**src/rtl/cic_comp_pkg.sv**
```systemverilog
// rtl/cic_comp_pkg.sv - shared constants, coefficient table and FSM states for the CIC compensation FIR
package cic_comp_pkg;

    localparam int TAPS   = 7;
    localparam int COEF_W = 10;
    localparam int ACC_W  = 21;
    localparam int SHIFT  = 7;
    localparam int IDX_W  = 3;

    // Symmetric droop-compensation kernel; sums to 2^SHIFT for unity DC gain.
    localparam logic signed [COEF_W-1:0] COEFS [TAPS] = '{
        -10'sd8, 10'sd24, -10'sd64, 10'sd224, -10'sd64, 10'sd24, -10'sd8
    };

    typedef enum logic [1:0] {
        IDLE,
        MAC,
        OUT
    } state_t;

endpackage

```
**src/rtl/sat_round_8.sv**
```systemverilog
// rtl/sat_round_8.sv - round-half-up, arithmetic shift and clamp of an accumulator to signed 8 bits
import cic_comp_pkg::*;

module sat_round_8 (
    input  logic signed [ACC_W-1:0] acc,
    output logic signed [7:0]       y
);

    localparam logic signed [ACC_W:0] ROUND = (ACC_W+1)'(1) << (SHIFT-1);
    localparam logic signed [ACC_W:0] MAXV  = (ACC_W+1)'(127);
    localparam logic signed [ACC_W:0] MINV  = (ACC_W+1)'(-128);

    logic signed [ACC_W:0] rounded;
    logic signed [ACC_W:0] shifted;

    // One guard bit keeps the rounding add from wrapping at the accumulator's extremes.
    always_comb begin
        rounded = (ACC_W+1)'(acc) + ROUND;
        shifted = rounded >>> SHIFT;
        if (shifted > MAXV) begin
            y = 8'sd127;
        end else if (shifted < MINV) begin
            y = -8'sd128;
        end else begin
            y = shifted[7:0];
        end
    end

endmodule

```
**src/rtl/cic_comp_fir.sv**
```systemverilog
// rtl/cic_comp_fir.sv - 7-tap droop-compensation FIR behind the CIC decimator, one shared MAC
import cic_comp_pkg::*;

module cic_comp_fir (
    input  logic              clk,
    input  logic              rst,
    input  logic signed [7:0] d_in,
    input  logic              d_clk,
    output logic signed [7:0] d_out,
    output logic              d_valid,
    output logic              overrun
);

    state_t state;
    state_t next_state;

    logic                        d_clk_q;
    logic                        strobe;
    logic                        load;
    logic                        mac_en;
    logic                        out_en;
    logic                        busy_strobe;
    logic signed [7:0]           x [TAPS];
    logic        [IDX_W-1:0]     idx;
    logic signed [ACC_W-1:0]     acc;
    logic signed [7:0]           x_sel;
    logic signed [COEF_W-1:0]    coef_sel;
    logic signed [7+COEF_W:0]    prod;
    logic signed [7:0]           rounded;

    assign strobe = d_clk & ~d_clk_q;

    always_ff @(posedge clk or posedge rst) begin
        if (rst) begin
            state <= IDLE;
        end else begin
            state <= next_state;
        end
    end

    always_comb begin
        next_state = state;
        case (state)
            IDLE:    if (strobe) next_state = MAC;
            MAC:     if (idx == IDX_W'(TAPS-1)) next_state = OUT;
            OUT:     next_state = IDLE;
            default: next_state = IDLE;
        endcase
    end

    always_comb begin
        load        = (state == IDLE) && strobe;
        mac_en      = (state == MAC);
        out_en      = (state == OUT);
        busy_strobe = (state != IDLE) && strobe;
    end

    always_comb begin
        x_sel    = x[idx];
        coef_sel = COEFS[idx];
        prod     = x_sel * coef_sel;
    end

    sat_round_8 u_sat_round_8 (
        .acc (acc),
        .y   (rounded)
    );

    always_ff @(posedge clk or posedge rst) begin
        if (rst) begin
            d_clk_q <= 1'b0;
            d_out   <= '0;
            d_valid <= 1'b0;
            overrun <= 1'b0;
            acc     <= '0;
            idx     <= '0;
            for (int i = 0; i < TAPS; i++) begin
                x[i] <= '0;
            end
        end else begin
            d_clk_q <= d_clk;
            d_valid <= out_en;
            if (load) begin
                for (int i = TAPS-1; i > 0; i--) begin
                    x[i] <= x[i-1];
                end
                x[0] <= d_in;
                acc  <= '0;
                idx  <= '0;
            end
            if (mac_en) begin
                acc <= acc + ACC_W'(prod);
                idx <= idx + 1'b1;
            end
            if (out_en) begin
                d_out <= rounded;
            end
            // Strobes landing mid-computation are lost; flag it until reset.
            if (busy_strobe) begin
                overrun <= 1'b1;
            end
        end
    end

endmodule

```
**config.mk**
```make
export PLATFORM = ihp-sg13g2
export DESIGN_NAME = cic_comp_fir
export DESIGN_NICKNAME = d
export VERILOG_FILES = /design/src/rtl/cic_comp_pkg.sv /design/src/rtl/sat_round_8.sv /design/src/rtl/cic_comp_fir.sv
export SDC_FILE = /design/constraint.sdc
export NUM_CORES = 1
export LEC_CHECK = 0
export BUFFER_PORTS_ARGS = -buffer_cell sg13g2_buf_2
export CAP_MARGIN = 15
export CORE_MARGIN = 18
export CORE_UTILIZATION = 50
export CTS_CLUSTER_SIZE = 6
export DETAILED_ROUTE_END_ITERATION = 8
export HOLD_SLACK_MARGIN = 0.02
export PLACE_DENSITY_LB_ADDON = 0.05
export SYNTH_ARGS = -nofsm -noshare
export SYNTH_HDL_FRONTEND = slang
export SYNTH_SLANG_ARGS = --single-unit
```
**constraint.sdc**
```tcl
create_clock -name clk -period 4.2 [get_ports clk]
set_clock_uncertainty 0.2 [all_clocks]
set_input_delay 0.63 -clock clk [delete_from_list [all_inputs] [get_ports clk]]
set_output_delay 0.63 -clock clk [all_outputs]
set_load 0.01 [all_outputs]
```
* After elaboration in Yosys (flattened, before gate mapping)
Memory sizes are Yosys's and may differ from the RTL's.
Cells that the tools add are included.
** Cells by class
- $add $sub $neg :: 3
- Bitwise gates (word level) :: 3
- Reductions and logical operators :: 6
- Magnitude comparators :: 3
- Eq/ne operators :: 5
- Multiply operators :: 1
- Mux-type cells :: 14
** Operators by type and width (count)
- $mux 21 :: 2
- $mux 8 :: 4
- $bmux 8 s3 :: 1
- $add 21x8->22 const B :: 1
- $add 21x18->21 :: 1
- $mux 10 :: 2
- $mul 8x10->18 :: 1
- $gt 15x8->1 const B :: 1
- $lt 15x8->1 const B :: 1
- $mux 3 :: 2
- $ge 4x4->1 const B :: 1
- $mux 2 :: 2
- $not 3->4 :: 1
- $pmux 2 s2 :: 1
- $reduce_bool 2->1 :: 2
- $add 3x1->3 const B :: 1
- $eq 3x3->1 const B :: 1
- $eq 2x1->1 const B :: 1
- $eq 2x2->1 const B :: 1
- $logic_and 1x1->1 :: 2
- $logic_not 2->1 :: 1
- $ne 2x1->1 const B :: 1
- $ne 2x2->1 const B :: 1
- $reduce_and 2->1 :: 1
- 2 further kinds :: 2
** Word-level totals
- Register bits :: 93
- Output and inout port bits :: 10
- Input port bits :: 11
- ROM bits :: 80
- Memories kept :: 1
- Word-level logic and storage cells :: 50
** Memories
- (no name shown) :: words 8, bits a word 10, rd ports 1, clocked after Yosys merged registers in 0, write ports 0, line cic_comp_fir.sv:60 : coef_sel = COEFS[idx];

* Depth between registers and ports, before layout
Gate-level depths: netlist of run 1.
- Depth in word-level cells :: 7
- Depth in mapped cells :: 26
- Mapped depth without buffers :: 19

* Cells and area by module
A second synthesis of run 1 with hierarchy kept.
** Unflattened totals
- Cells, all modules :: 1143
- Area total of the unflattened synthesis :: 15711.6 µm²
** By module, submodules not included
- cic_comp_fir :: cells each 1106, area each 15330.6 µm², instances 1
- sat_round_8 :: cells each 37, area each 381.0 µm², instances 1

* Least setup slack after synthesis of run 1
No wires, ideal clock.
- Path type :: register -> register
- Start point :: register idx[1]
- End point :: register acc[20]
- Period minus slack after synthesis :: 3.433 ns
- Path buffers :: 3
- Cell stages (with the launch flop) :: 23
- Path slack :: 0.767 ns
- Data required time :: 3.874 ns
- Arrival :: 3.106 ns
- Cell sequence :: dfrbpq_1 > buf_8 > mux2_1 > mux2_1 > a221oi_1 > buf_4 > xnor2_1 > buf_8 > or3_1 > and3_1 > a22oi_1 > xnor2_1 > xor2_1 > nand4_1 > a21o_2 > a221oi_1 > a21o_1 > a221oi_1 > nand2b_1 > a221oi_1 > and4_1 > xnor2_1 > o21ai_1
** Between the ends
- Cells in the longest elaborated chain, start to end :: 7
** RTL lines
- start: declaration :: line cic_comp_fir.sv:24 : logic [IDX_W-1:0] idx;
- start signal: assignment :: line cic_comp_fir.sv:93 : idx <= idx + 1'b1;
- $not 3->4 (not written as such) (*) :: line cic_comp_fir.sv:59, cic_comp_fir.sv:60
- $mem_v2 8x10 / $bmux 8 s3 (equally long branches)
- $mux 10 (not written as such) / $mux 8 (equally long branches) (2 in a row) :: line cic_comp_fir.sv:60, cic_comp_fir.sv:59
- $mul 8x10->18 (*) :: line cic_comp_fir.sv:61 : prod = x_sel * coef_sel;
- $add 21x18->21 (*) :: line cic_comp_fir.sv:92 : acc <= acc + ACC_W'(prod);
- $mux 21 (*) :: line cic_comp_fir.sv:91 : if (mac_en) begin
- end signal: assignment :: line cic_comp_fir.sv:92
- end: declaration :: line cic_comp_fir.sv:25 : logic signed [ACC_W-1:0] acc;
Mark *: on every way between the ends. The rest lies on a longest branch, timed or not. The select of a mux whose other input is x is not followed.
A chain may end at the register's enable or synchronous reset.

* Worst setup path in the final report of run 1
Same ends and word-level chain as after synthesis.

==> run_results.csv, run 1 <==
group,metric,value,unit
floorplanning,ios,21,
worst_setup_path,crit_family,"compound AO/OA/AOI/OAI gates",
routing,routed_wl,33000,µm
run_status,status,"complete, but fails checks",
timing,finalHoldViolations,0,
synth,synth_nets,1156,
routing,vias,8228,
routing,ant_nets,0,
worst_setup_path,worstPathMaxFanout,8,
clock_tree,numCtsBuffers,17,
finish,antenna_cells,0,
synth,synth_cell_type_count,38,
worst_setup_path,worst-path-buf-inv,4,
worst_setup_path,end_kind,"flop",
finish,fin_util,55.76,%
synth,ys.flop_type,"dfrbpq_1",
worst_setup_path,r2r-end,"acc[20]",
worst_setup_path,crit_chain,"mux2_1 > mux2_1 > a221oi_1 > buf_2 > buf_1 > buf_1 > or3_1 > xnor2_1 > xnor2_1 > xor2_1 > and4_1 > a221oi_1 > a21o_2 > a221oi_1 > a21o_1 > a221oi_1 > buf_1 > nand2b_1 > a221oi_1 > and4_1 > xnor2_1 > o21ai_1",
hold_path,hold_class,"reg2reg",
finish,area_delta_synth_final,8.682,%
timing,max_slew_margin,84.58,%
routing,vias_per_cell,6.530,
worst_setup_path,crit_type,"reg2reg",
placement,hpwl,26340,µm
placement,pre_cts_ws,0.1218,ns
worst_setup_path,cp.arrival,3.94,ns
clock_tree,cts_max_level,4,
routing,first_iter_violations,443,
synth,synth_seq_area_share,27.91,%
timing,tightest_slew,0.3867,ns
grt,grt_pass1_wl,51900,µm
worst_setup_path,r2r_slack,0.24,ns
timing,fmax,252.2,MHz
flow_run,drv_cap,0,
routing,wl_per_cell,26.19,µm
hold_path,hold_end,"overrun",
floorplanning,die-area,45690,µm²
timing,setup_viol,0,
floorplanning,coreArea,30800,µm²
clock_tree,clk_pin_slew,0.03,ns
run_status,violations,"fanout limit",
clock_tree,cts_hold_buf,0,
grt,grt_pass1_vias,8304,
timing,fin_crit_sh,94.40,%
clock_tree,cts_buffer_depth,2,
floorplanning,nWellTaps,0,
floorplanning,rows,46,
hold_path,hold_path_depth,1,
finish,finish.net_count,1267,
synth,synth-seq-cells,90,
floorplanning,start_util,51.30,%
routing,dr_wl_metal4,831,µm
timing,final-max-slew-violation-count,0,
finish,final_common_cell,"o21ai_1",
floorplanning,die_w,213.8,µm
finish,fill_cells,1809,
worst_setup_path,cp_common_cell,"a221oi_1",
finish,final_cell_mix,"o21ai_1 (143), buf_1 (139), xnor2_1 (97)",
synth,synth.avg_cell_area,13.80,µm²
grt,grt_antenna_before_repair,0,
routing,routedLengthmetal2,15900,µm
clock_tree,clkLatencyLatePin,0.31,ns
worst_setup_path,startpoint_type,"flop",
worst_setup_path,worstPathRequired,4.18,ns
synth,netlist_area,15800,µm²
hold_path,min_from,"overrun",
placement,portBuffers,20,
routing,route.metal3.wl,16240,µm
clock_tree,cts-root-buf,"buf_8",
timing,min_period,3.965,ns
worst_setup_path,cp_slowest_cell,"dfrbpq_2",
timing,postLayoutSetupSlackWorst,0.2351,ns
synth,yosys_warnings,1,
grt,grt_max_degree,17,
worst_setup_path,slowest_delay,0.25,ns
floorplanning,fp.dieH,213.8,µm
worst_setup_path,r2r-start,"idx[1]",
routing,drc,0,
clock_tree,cts_tree,"done",
timing,drv_fanout,1,
grt,grt_use_total,9.659,%
worst_setup_path,worstRegToRegCells,22,
synth,syn_inst,1145,
clock_tree,cts.sinks,90,
placement,gp_congestion,0.4824,
finish,layout-drive-gt1-share,7.540,%
grt,grt-ovfl-total,0,
routing,drt-pass1-iter-count,5,
==> synth_stat cells, drive strengths merged, types with 20 or more instances <==
master | instances | area [µm²]
a21o | 47 | 598.8
a21oi | 63 | 582.4
a221oi | 29 | 420.9
a22oi | 24 | 260.4
and2 | 40 | 362.9
buf | 100 | 1011
dfrbpq | 90 | 4409
inv | 37 | 205.0
mux2 | 87 | 1579
nand2 | 78 | 569.7
nand2b | 20 | 181.4
nand3 | 62 | 562.5
nor2 | 76 | 562.5
nor2b | 26 | 239.5
nor3 | 32 | 290.3
o21ai | 143 | 1297
xnor2 | 97 | 1408
==> worst reg2reg max path, stage by stage (launching register included) <==
cell	delay, ns
dfrbpq_2	0.25
mux2_1	0.19
mux2_1	0.12
a221oi_1	0.15
buf_2	0.17
buf_1	0.18
buf_1	0.17
or3_1	0.18
xnor2_1	0.12
xnor2_1	0.19
xor2_1	0.24
and4_1	0.22
a221oi_1	0.05
a21o_2	0.17
a221oi_1	0.21
a21o_1	0.18
a221oi_1	0.13
buf_1	0.10
nand2b_1	0.11
a221oi_1	0.16
and4_1	0.18
xnor2_1	0.07
o21ai_1	0.09
==> how the worst max path moves through the flow <==
stage | slack (ns) | cells after the start | end | start
finish | 0.24 | 22 | acc[20] | idx[1]
global route | -0.01 | 24 | acc[20] | idx[1]
CTS | 0.07 | 22 | acc[18] | idx[1]
detailed placement | 0.12 | 22 | acc[18] | idx[2]
global placement | 0.14 | 23 | acc[19] | idx[2]
floorplan | 0.77 | 22 | acc[20] | idx[1]
==> stage by stage <==
step           cells  hold WS (ns)  setup TNS, ns  instance area, µm²
3_3_place_gp    1212       0.07552              0               16100
4_1_cts         1235       0.08728              0               16890
3_5_place_dp    1212       0.07700              0               16100
5_1_grt         1260        0.1087       -0.01187               17170
2_1_floorplan   1145       0.07184              0               15800
6_report        1260       0.08255              0               17170
==> what timing repair did <==
item / in CTS / in global routing
setup buffers: 0 / 25
resized for setup: 0 / 21
endpoints found under the setup margin: 0 / 4
==> cells by family (layout without fill, tap and decap cells) <==
logic type / after synthesis / count (layout) / share of synthesized area (%)
buf+inv: 137 / 252 / 7.695
simple gates: 408 / 408 / 23.21
compound gates: 306 / 306 / 20.00
xor+xnor: 114 / 114 / 10.47
flops: 90 / 90 / 27.91
mux: 90 / 90 / 10.71
==> sequential cells by signal (all words and copies together) (netlist names) <==
register	count
d_clk_q	1
d_valid	1
acc	18
d_out	8
idx	3
x	56
state	2
overrun	1
==> per-layer routing <==
| metal | up-vias | track usage, % | part of all wire (%) |
|---|---|---|---|
| Metal1 | 4308 | - | - |
| Metal2 | 3773 | 21.39 | 48 |
| Metal5 | - | 0 | 0.10 |
| Metal3 | 140 | 17.34 | 49 |
| Metal4 | 7 | 0.2810 | 2.5 |
==> area by class of cell <==
| cell class | instances | area (µm²) | area share (%) |
|---|---|---|---|
| timing repair buffer | 192 | 1539 | 8.960 |
| sequential | 90 | 4413 | 25.70 |
| clock inverter | 6 | 32.66 | 0.1902 |
| clock buffer | 17 | 749.3 | 4.364 |
| inverter | 37 | 205.0 | 1.194 |
| multi-input combinational | 918 | 10230 | 59.59 |
Power of run 1 is not shown: default switching activity piles up to over one toggle a cycle in this logic, so the estimate is an artifact.
==> run 2, diff against run 1 <==
--- a/config.mk
+++ b/config.mk
@@ -8,7 +8,7 @@
 export BUFFER_PORTS_ARGS = -buffer_cell sg13g2_buf_2
 export CAP_MARGIN = 15
 export CORE_MARGIN = 18
-export CORE_UTILIZATION = 50
+export CORE_UTILIZATION = 65
 export CTS_CLUSTER_SIZE = 6
 export DETAILED_ROUTE_END_ITERATION = 8
 export HOLD_SLACK_MARGIN = 0.02
==> run 2 against run 1 <==
- the flow still finishes with violations (fanout limit)
- worst setup slack worse by 0.21 ns
- design area up 0.75%
- core utilization up 16 points
- clock-buffer cell count unchanged
- critical path type unchanged
- largest cell class unchanged
==> run_results.csv, run 2 (same netlist as run 1, synthesis figures left out) <==
group,metric,value,unit
timing,fmax,239.3,MHz
clock_tree,clk_pin_slew,0.03,ns
timing,rsz0062_at_grt,"true",
finish,antenna_cells,0,
placement,portBuffers,20,
routing,vias,8493,
finish,reg.largest.list,"x: 56 flops, acc: 18 flops, d_out: 8 flops",
floorplanning,ios,21,
clock_tree,cts_buffer_depth,2,
hold_path,hold_path_depth,1,
routing,ant_nets,0,
clock_tree,cts.sinks,90,
routing,drt-pass1-iter-count,5,
run_status,violations,"fanout limit",
finish,area_delta_synth_final,9.497,%
clock_tree,numCtsBuffers,17,
timing,fin_crit_sh,99.48,%
finish,layout-drive-gt1-share,8.229,%
grt,grt_pass1_wl,49380,µm
worst_setup_path,crit_type,"reg2reg",
timing,finalHoldViolations,0,
worst_setup_path,worstPathRequired,4.18,ns
grt,grt_use_total,11.40,%
floorplanning,start_util,65.55,%
routing,drc,0,
worst_setup_path,worstPathMaxFanout,8,
hold_path,hold_end,"overrun",
routing,wl_per_cell,25.28,µm
timing,tightest_slew,0.3782,ns
finish,regArea,4411,µm²
timing,postLayoutSetupSlackWorst,0.02194,ns
floorplanning,rows,41,
flow_run,drv_cap,0,
timing,min_period,4.178,ns
routing,vias_per_cell,6.656,
placement,gp_congestion,0.5226,
clock_tree,cts-root-buf,"buf_8",
placement,hpwl,24740,µm
timing,setup_viol,0,
worst_setup_path,r2r-end,"acc[6]",
floorplanning,die_w,191.9,µm
finish,finish.net_count,1283,
worst_setup_path,worstRegToRegCells,34,
run_status,status,"complete, but fails checks",
clock_tree,cts_tree,"done",
worst_setup_path,slowest_delay,0.27,ns
routing,routed_wl,32260,µm
finish,multi_input_area,10250,µm²
finish,largest-register,"x",
timing,drv_fanout,1,
grt,grt_max_degree,17,
grt,grt_pass1_vias,7987,
finish,fill_cells,1185,
worst_setup_path,r2r_slack,0.02,ns
finish,largest_register_ffs,56,
clock_tree,cts_hold_buf,0,
worst_setup_path,startpoint_type,"flop",
grt,grt-ovfl-total,0,
hold_path,hold_class,"reg2reg",
worst_setup_path,cp_slowest_cell,"xor2_1",
worst_setup_path,cp.arrival,4.16,ns
hold_path,min_from,"overrun",
timing,max_slew_margin,84.92,%
worst_setup_path,r2r-start,"idx[1]",
clock_tree,cts_max_level,4,
floorplanning,nWellTaps,0,
floorplanning,die-area,36830,µm²
placement,pre_cts_ws,0.04366,ns
routing,first_iter_violations,492,
clock_tree,clkLatencyLatePin,0.31,ns
worst_setup_path,cp_common_cell,"buf_1",
timing,final-max-slew-violation-count,0,
worst_setup_path,end_kind,"flop",
finish,final_common_cell,"buf_1",
floorplanning,fp.dieH,191.9,µm
timing,fin_hold_ws,0.07938,ns
grt,grt_antenna_before_repair,0,
finish,final_cell_mix,"buf_1 (149), o21ai_1 (143), xnor2_1 (97)",
floorplanning,coreArea,24100,µm²
## run 2: cell count changes in the layout (fill, tap and decap cells not counted), sizes merged
cell | before | now
buf | 209 | 225
## run 2: timing repair
| action | in CTS | in global routing |
|---|---|---|
| endpoints found under the setup margin | 0 | 6 |
| setup buffers | 0 | 59 |
| gates resized for setup | 0 | 33 |
## run 2: critical path: cells and delay by family (launching register included)
family	cells	cell delay, ns
buf+inv	23	2.03
xor+xnor	4	0.69
compound gates	3	0.35
mux	2	0.29
flops	1	0.25
simple gates	2	0.24
## run 2: layer usage
layer | track usage [%] | wire, µm | up-vias
Metal5 | 0 | 13 | -
Metal4 | 0.4739 | 1930 | 3
Metal3 | 19.26 | 14760 | 324
Metal2 | 26.67 | 15560 | 3823
Metal1 | - | - | 4343
## run 2: cell type report
cell class              count  area share, %
multi-input cells         918          59.24
flip-flops and latches     90          25.50
repair buffers            208          9.544
clock inverters             6         0.1888
clock buffers              17          4.331
inverters                  37          1.196
## run 2: per-stage QoR
step / util, % / TNS [ns] / instance area [µm²] / std cells
floorplan: - / 0 / 15800 / 1145
global placement: 66.15 / 0 / 15940 / 1194
detailed placement: 66.15 / 0 / 15940 / 1194
CTS: 69.40 / 0 / 16730 / 1217
global route: 71.78 / -0.2828 / 17300 / 1276
finish: 71.78 / 0 / 17300 / 1276
## run 2: how the worst max path moves through the flow
stage          slack [ns]   start       to  cells after the start
3_5_place_dp         0.04  idx[0]  acc[19]                     22
6_report             0.02  idx[1]   acc[6]                     34
5_1_grt             -0.16  idx[1]   acc[6]                     34
3_3_place_gp         0.08  idx[0]  acc[19]                     22
2_1_floorplan        0.77  idx[1]  acc[20]                     22
4_1_cts             0.009  idx[0]  acc[19]                     22
Power of run 2 is left out for the same reason.
==> run 3, diff against run 2 <==
--- a/config.mk
+++ b/config.mk
@@ -5,12 +5,12 @@
 export SDC_FILE = /design/constraint.sdc
 export NUM_CORES = 1
 export LEC_CHECK = 0
-export BUFFER_PORTS_ARGS = -buffer_cell sg13g2_buf_2
 export CAP_MARGIN = 15
 export CORE_MARGIN = 18
 export CORE_UTILIZATION = 65
 export CTS_CLUSTER_SIZE = 6
 export DETAILED_ROUTE_END_ITERATION = 8
+export DONT_BUFFER_PORTS = 1
 export HOLD_SLACK_MARGIN = 0.02
 export PLACE_DENSITY_LB_ADDON = 0.05
 export SYNTH_ARGS = -nofsm -noshare
==> run 3 against run 2 <==
- the flow still finishes with violations (fanout limit)
- clock-buffer cell count stayed put
- worst setup slack gained 0.21 ns
- critical path depth is 10 lower
- via count up 0.13%
- first-iteration DRC count fell by 1.8%
- non-clock buffer count decreased by 3
- flip-flop and latch count is the same
- largest cell class unchanged
- highest routed layer unchanged
==> run_results.csv, run 3 (same netlist as run 1, synthesis figures left out) <==
group,metric,value,unit
finish,final_common_cell,"buf_1",
hold_path,hold_class,"reg2reg",
worst_setup_path,cp.arrival,3.93,ns
floorplanning,die-area,36830,µm²
timing,min_period,3.964,ns
flow_run,drv_cap,0,
grt,grt_antenna_before_repair,0,
finish,reg.largest.list,"x: 56 flops, acc: 18 flops, d_out: 8 flops",
finish,largest-register,"x",
worst_setup_path,slowest_delay,0.24,ns
timing,max_slew_margin,85.92,%
floorplanning,die_w,191.9,µm
timing,fmax,252.3,MHz
clock_tree,cts_buffer_depth,2,
worst_setup_path,worstPathMaxFanout,7,
grt,grt-ovfl-total,0,
routing,drc,0,
worst_setup_path,cp_common_cell,"buf_2",
finish,largest_register_ffs,56,
worst_setup_path,worstPathRequired,4.17,ns
run_status,status,"complete, but fails checks",
worst_setup_path,worst-path-buf-inv,7,
worst_setup_path,startpoint_type,"flop",
timing,fin_crit_sh,94.38,%
clock_tree,clk_pin_slew,0.03,ns
placement,portBuffers,0,
finish,multi_input_area,10290,µm²
run_status,violations,"fanout limit",
clock_tree,cts.sinks,90,
floorplanning,ios,21,
clock_tree,cts_tree,"done",
finish,area_delta_synth_final,9.589,%
clock_tree,cts-root-buf,"buf_8",
grt,grt_pass1_vias,8018,
worst_setup_path,cp_slowest_cell,"nand2b_1",
worst_setup_path,end_kind,"flop",
floorplanning,coreArea,24100,µm²
timing,setup_viol,0,
routing,first_iter_violations,483,
finish,finish.net_count,1280,
timing,tightest_slew,0.3531,ns
placement,hpwl,25020,µm
grt,grt_max_degree,17,
timing,finalHoldViolations,0,
routing,vias,8504,
floorplanning,start_util,65.55,%
routing,ant_nets,0,
finish,fill_cells,1179,
floorplanning,nWellTaps,0,
routing,routed_wl,32220,µm
floorplanning,fp.dieH,191.9,µm
timing,final-max-slew-violation-count,0,
routing,vias_per_cell,6.680,
finish,fin_util,71.84,%
routing,wl_per_cell,25.31,µm
placement,gp_congestion,0.5744,
finish,antenna_cells,0,
grt,grt_use_total,11.51,%
clock_tree,cts_max_level,4,
floorplanning,rows,41,
grt,grt_pass1_wl,50280,µm
clock_tree,clkLatencyLatePin,0.31,ns
timing,drv_fanout,1,
worst_setup_path,crit_chain,"buf_2 > buf_2 > buf_1 > nand2b_1 > o21ai_1 > buf_1 > or3_1 > xnor2_1 > xnor2_1 > buf_2 > xor2_1 > buf_2 > nor2_1 > a21o_1 > a21o_2 > a221oi_1 > a21o_1 > a221oi_1 > buf_1 > nand2b_1 > a221oi_1 > and4_1 > xnor2_1 > o21ai_1",
worst_setup_path,crit_family,"compound AO/OA/AOI/OAI gates",
finish,layout-drive-gt1-share,7.777,%
routing,drt-pass1-iter-count,5,
finish,regArea,4414,µm²
finish,final_cell_mix,"buf_1 (159), o21ai_1 (143), xnor2_1 (97)",
worst_setup_path,crit_type,"reg2reg",
clock_tree,numCtsBuffers,17,
[run 3: cell count changes in the layout (fill, tap and decap cells not counted), moves of 3 or more]
cell / previous run / this run
buf_1: 149 / 159
buf_2: 56 / 39
buf_4: 1 / 5
nand2_1: 76 / 72
nand2_2: 2 / 6
nor3_1: 28 / 25
nor3_2: 4 / 7
[run 3: per-layer routing]
layer,global-route usage [%],wire (µm)
Metal5,0,3
Metal4,0.5225,1379
Metal3,19.76,15230
Metal2,26.49,15610
[run 3: path summary, 6_finish.rpt]
check | start | endpoint | slack [ns] | depth (start not counted)
hold reg to reg | x[47] | x[47] | 0.11 | 2
max in group asynchronous | rst | acc[12] | 2.39 | 5
setup / recovery | idx[1] | acc[20] | 0.24 | 24
min in group asynchronous | rst | x[53] | 0.39 | 1
hold / removal | x[47] | x[47] | 0.11 | 2
setup reg to reg | idx[1] | acc[20] | 0.24 | 24
[run 3: area by class of cell]
type / instances / area share [%]
Clock inverter: 6 / 0.1886
Multi-Input combinational cell: 918 / 59.40
Clock buffer: 17 / 4.328
Inverter: 37 / 1.184
Sequential cell: 90 / 25.50
Timing Repair Buffer: 205 / 9.400
[run 3: through the flow]
step / hold WS (ns) / TNS [ns] / worst slack (ns) / cells / cell area [µm²]
6_report: 0.1133 / 0 / 0.2360 / 1273 / 17310
5_1_grt: 0.1065 / -0.2860 / -0.1025 / 1273 / 17310
2_1_floorplan: 0.07184 / 0 / 0.7672 / 1145 / 15800
3_5_place_dp: 0.09507 / 0 / 0.06618 / 1188 / 15860
3_3_place_gp: 0.08961 / 0 / 0.1060 / 1188 / 15860
4_1_cts: 0.1143 / 0 / 0.03092 / 1211 / 16640
[run 3: what timing repair did]
action,in CTS,in global routing
setup buffers,0,62
resized for setup,0,49
hold buffers,0,0
setup endpoints to repair,0,7
[run 3: tightest hold or removal path: cells and delay by family, from the launching register on]
family,cells,cell delay [ns]
AOI/OAI and AO/OA,1,0.04
and+or+nand+nor,1,0.04
DFF,1,0.19
Power of run 3 is left out for the same reason.
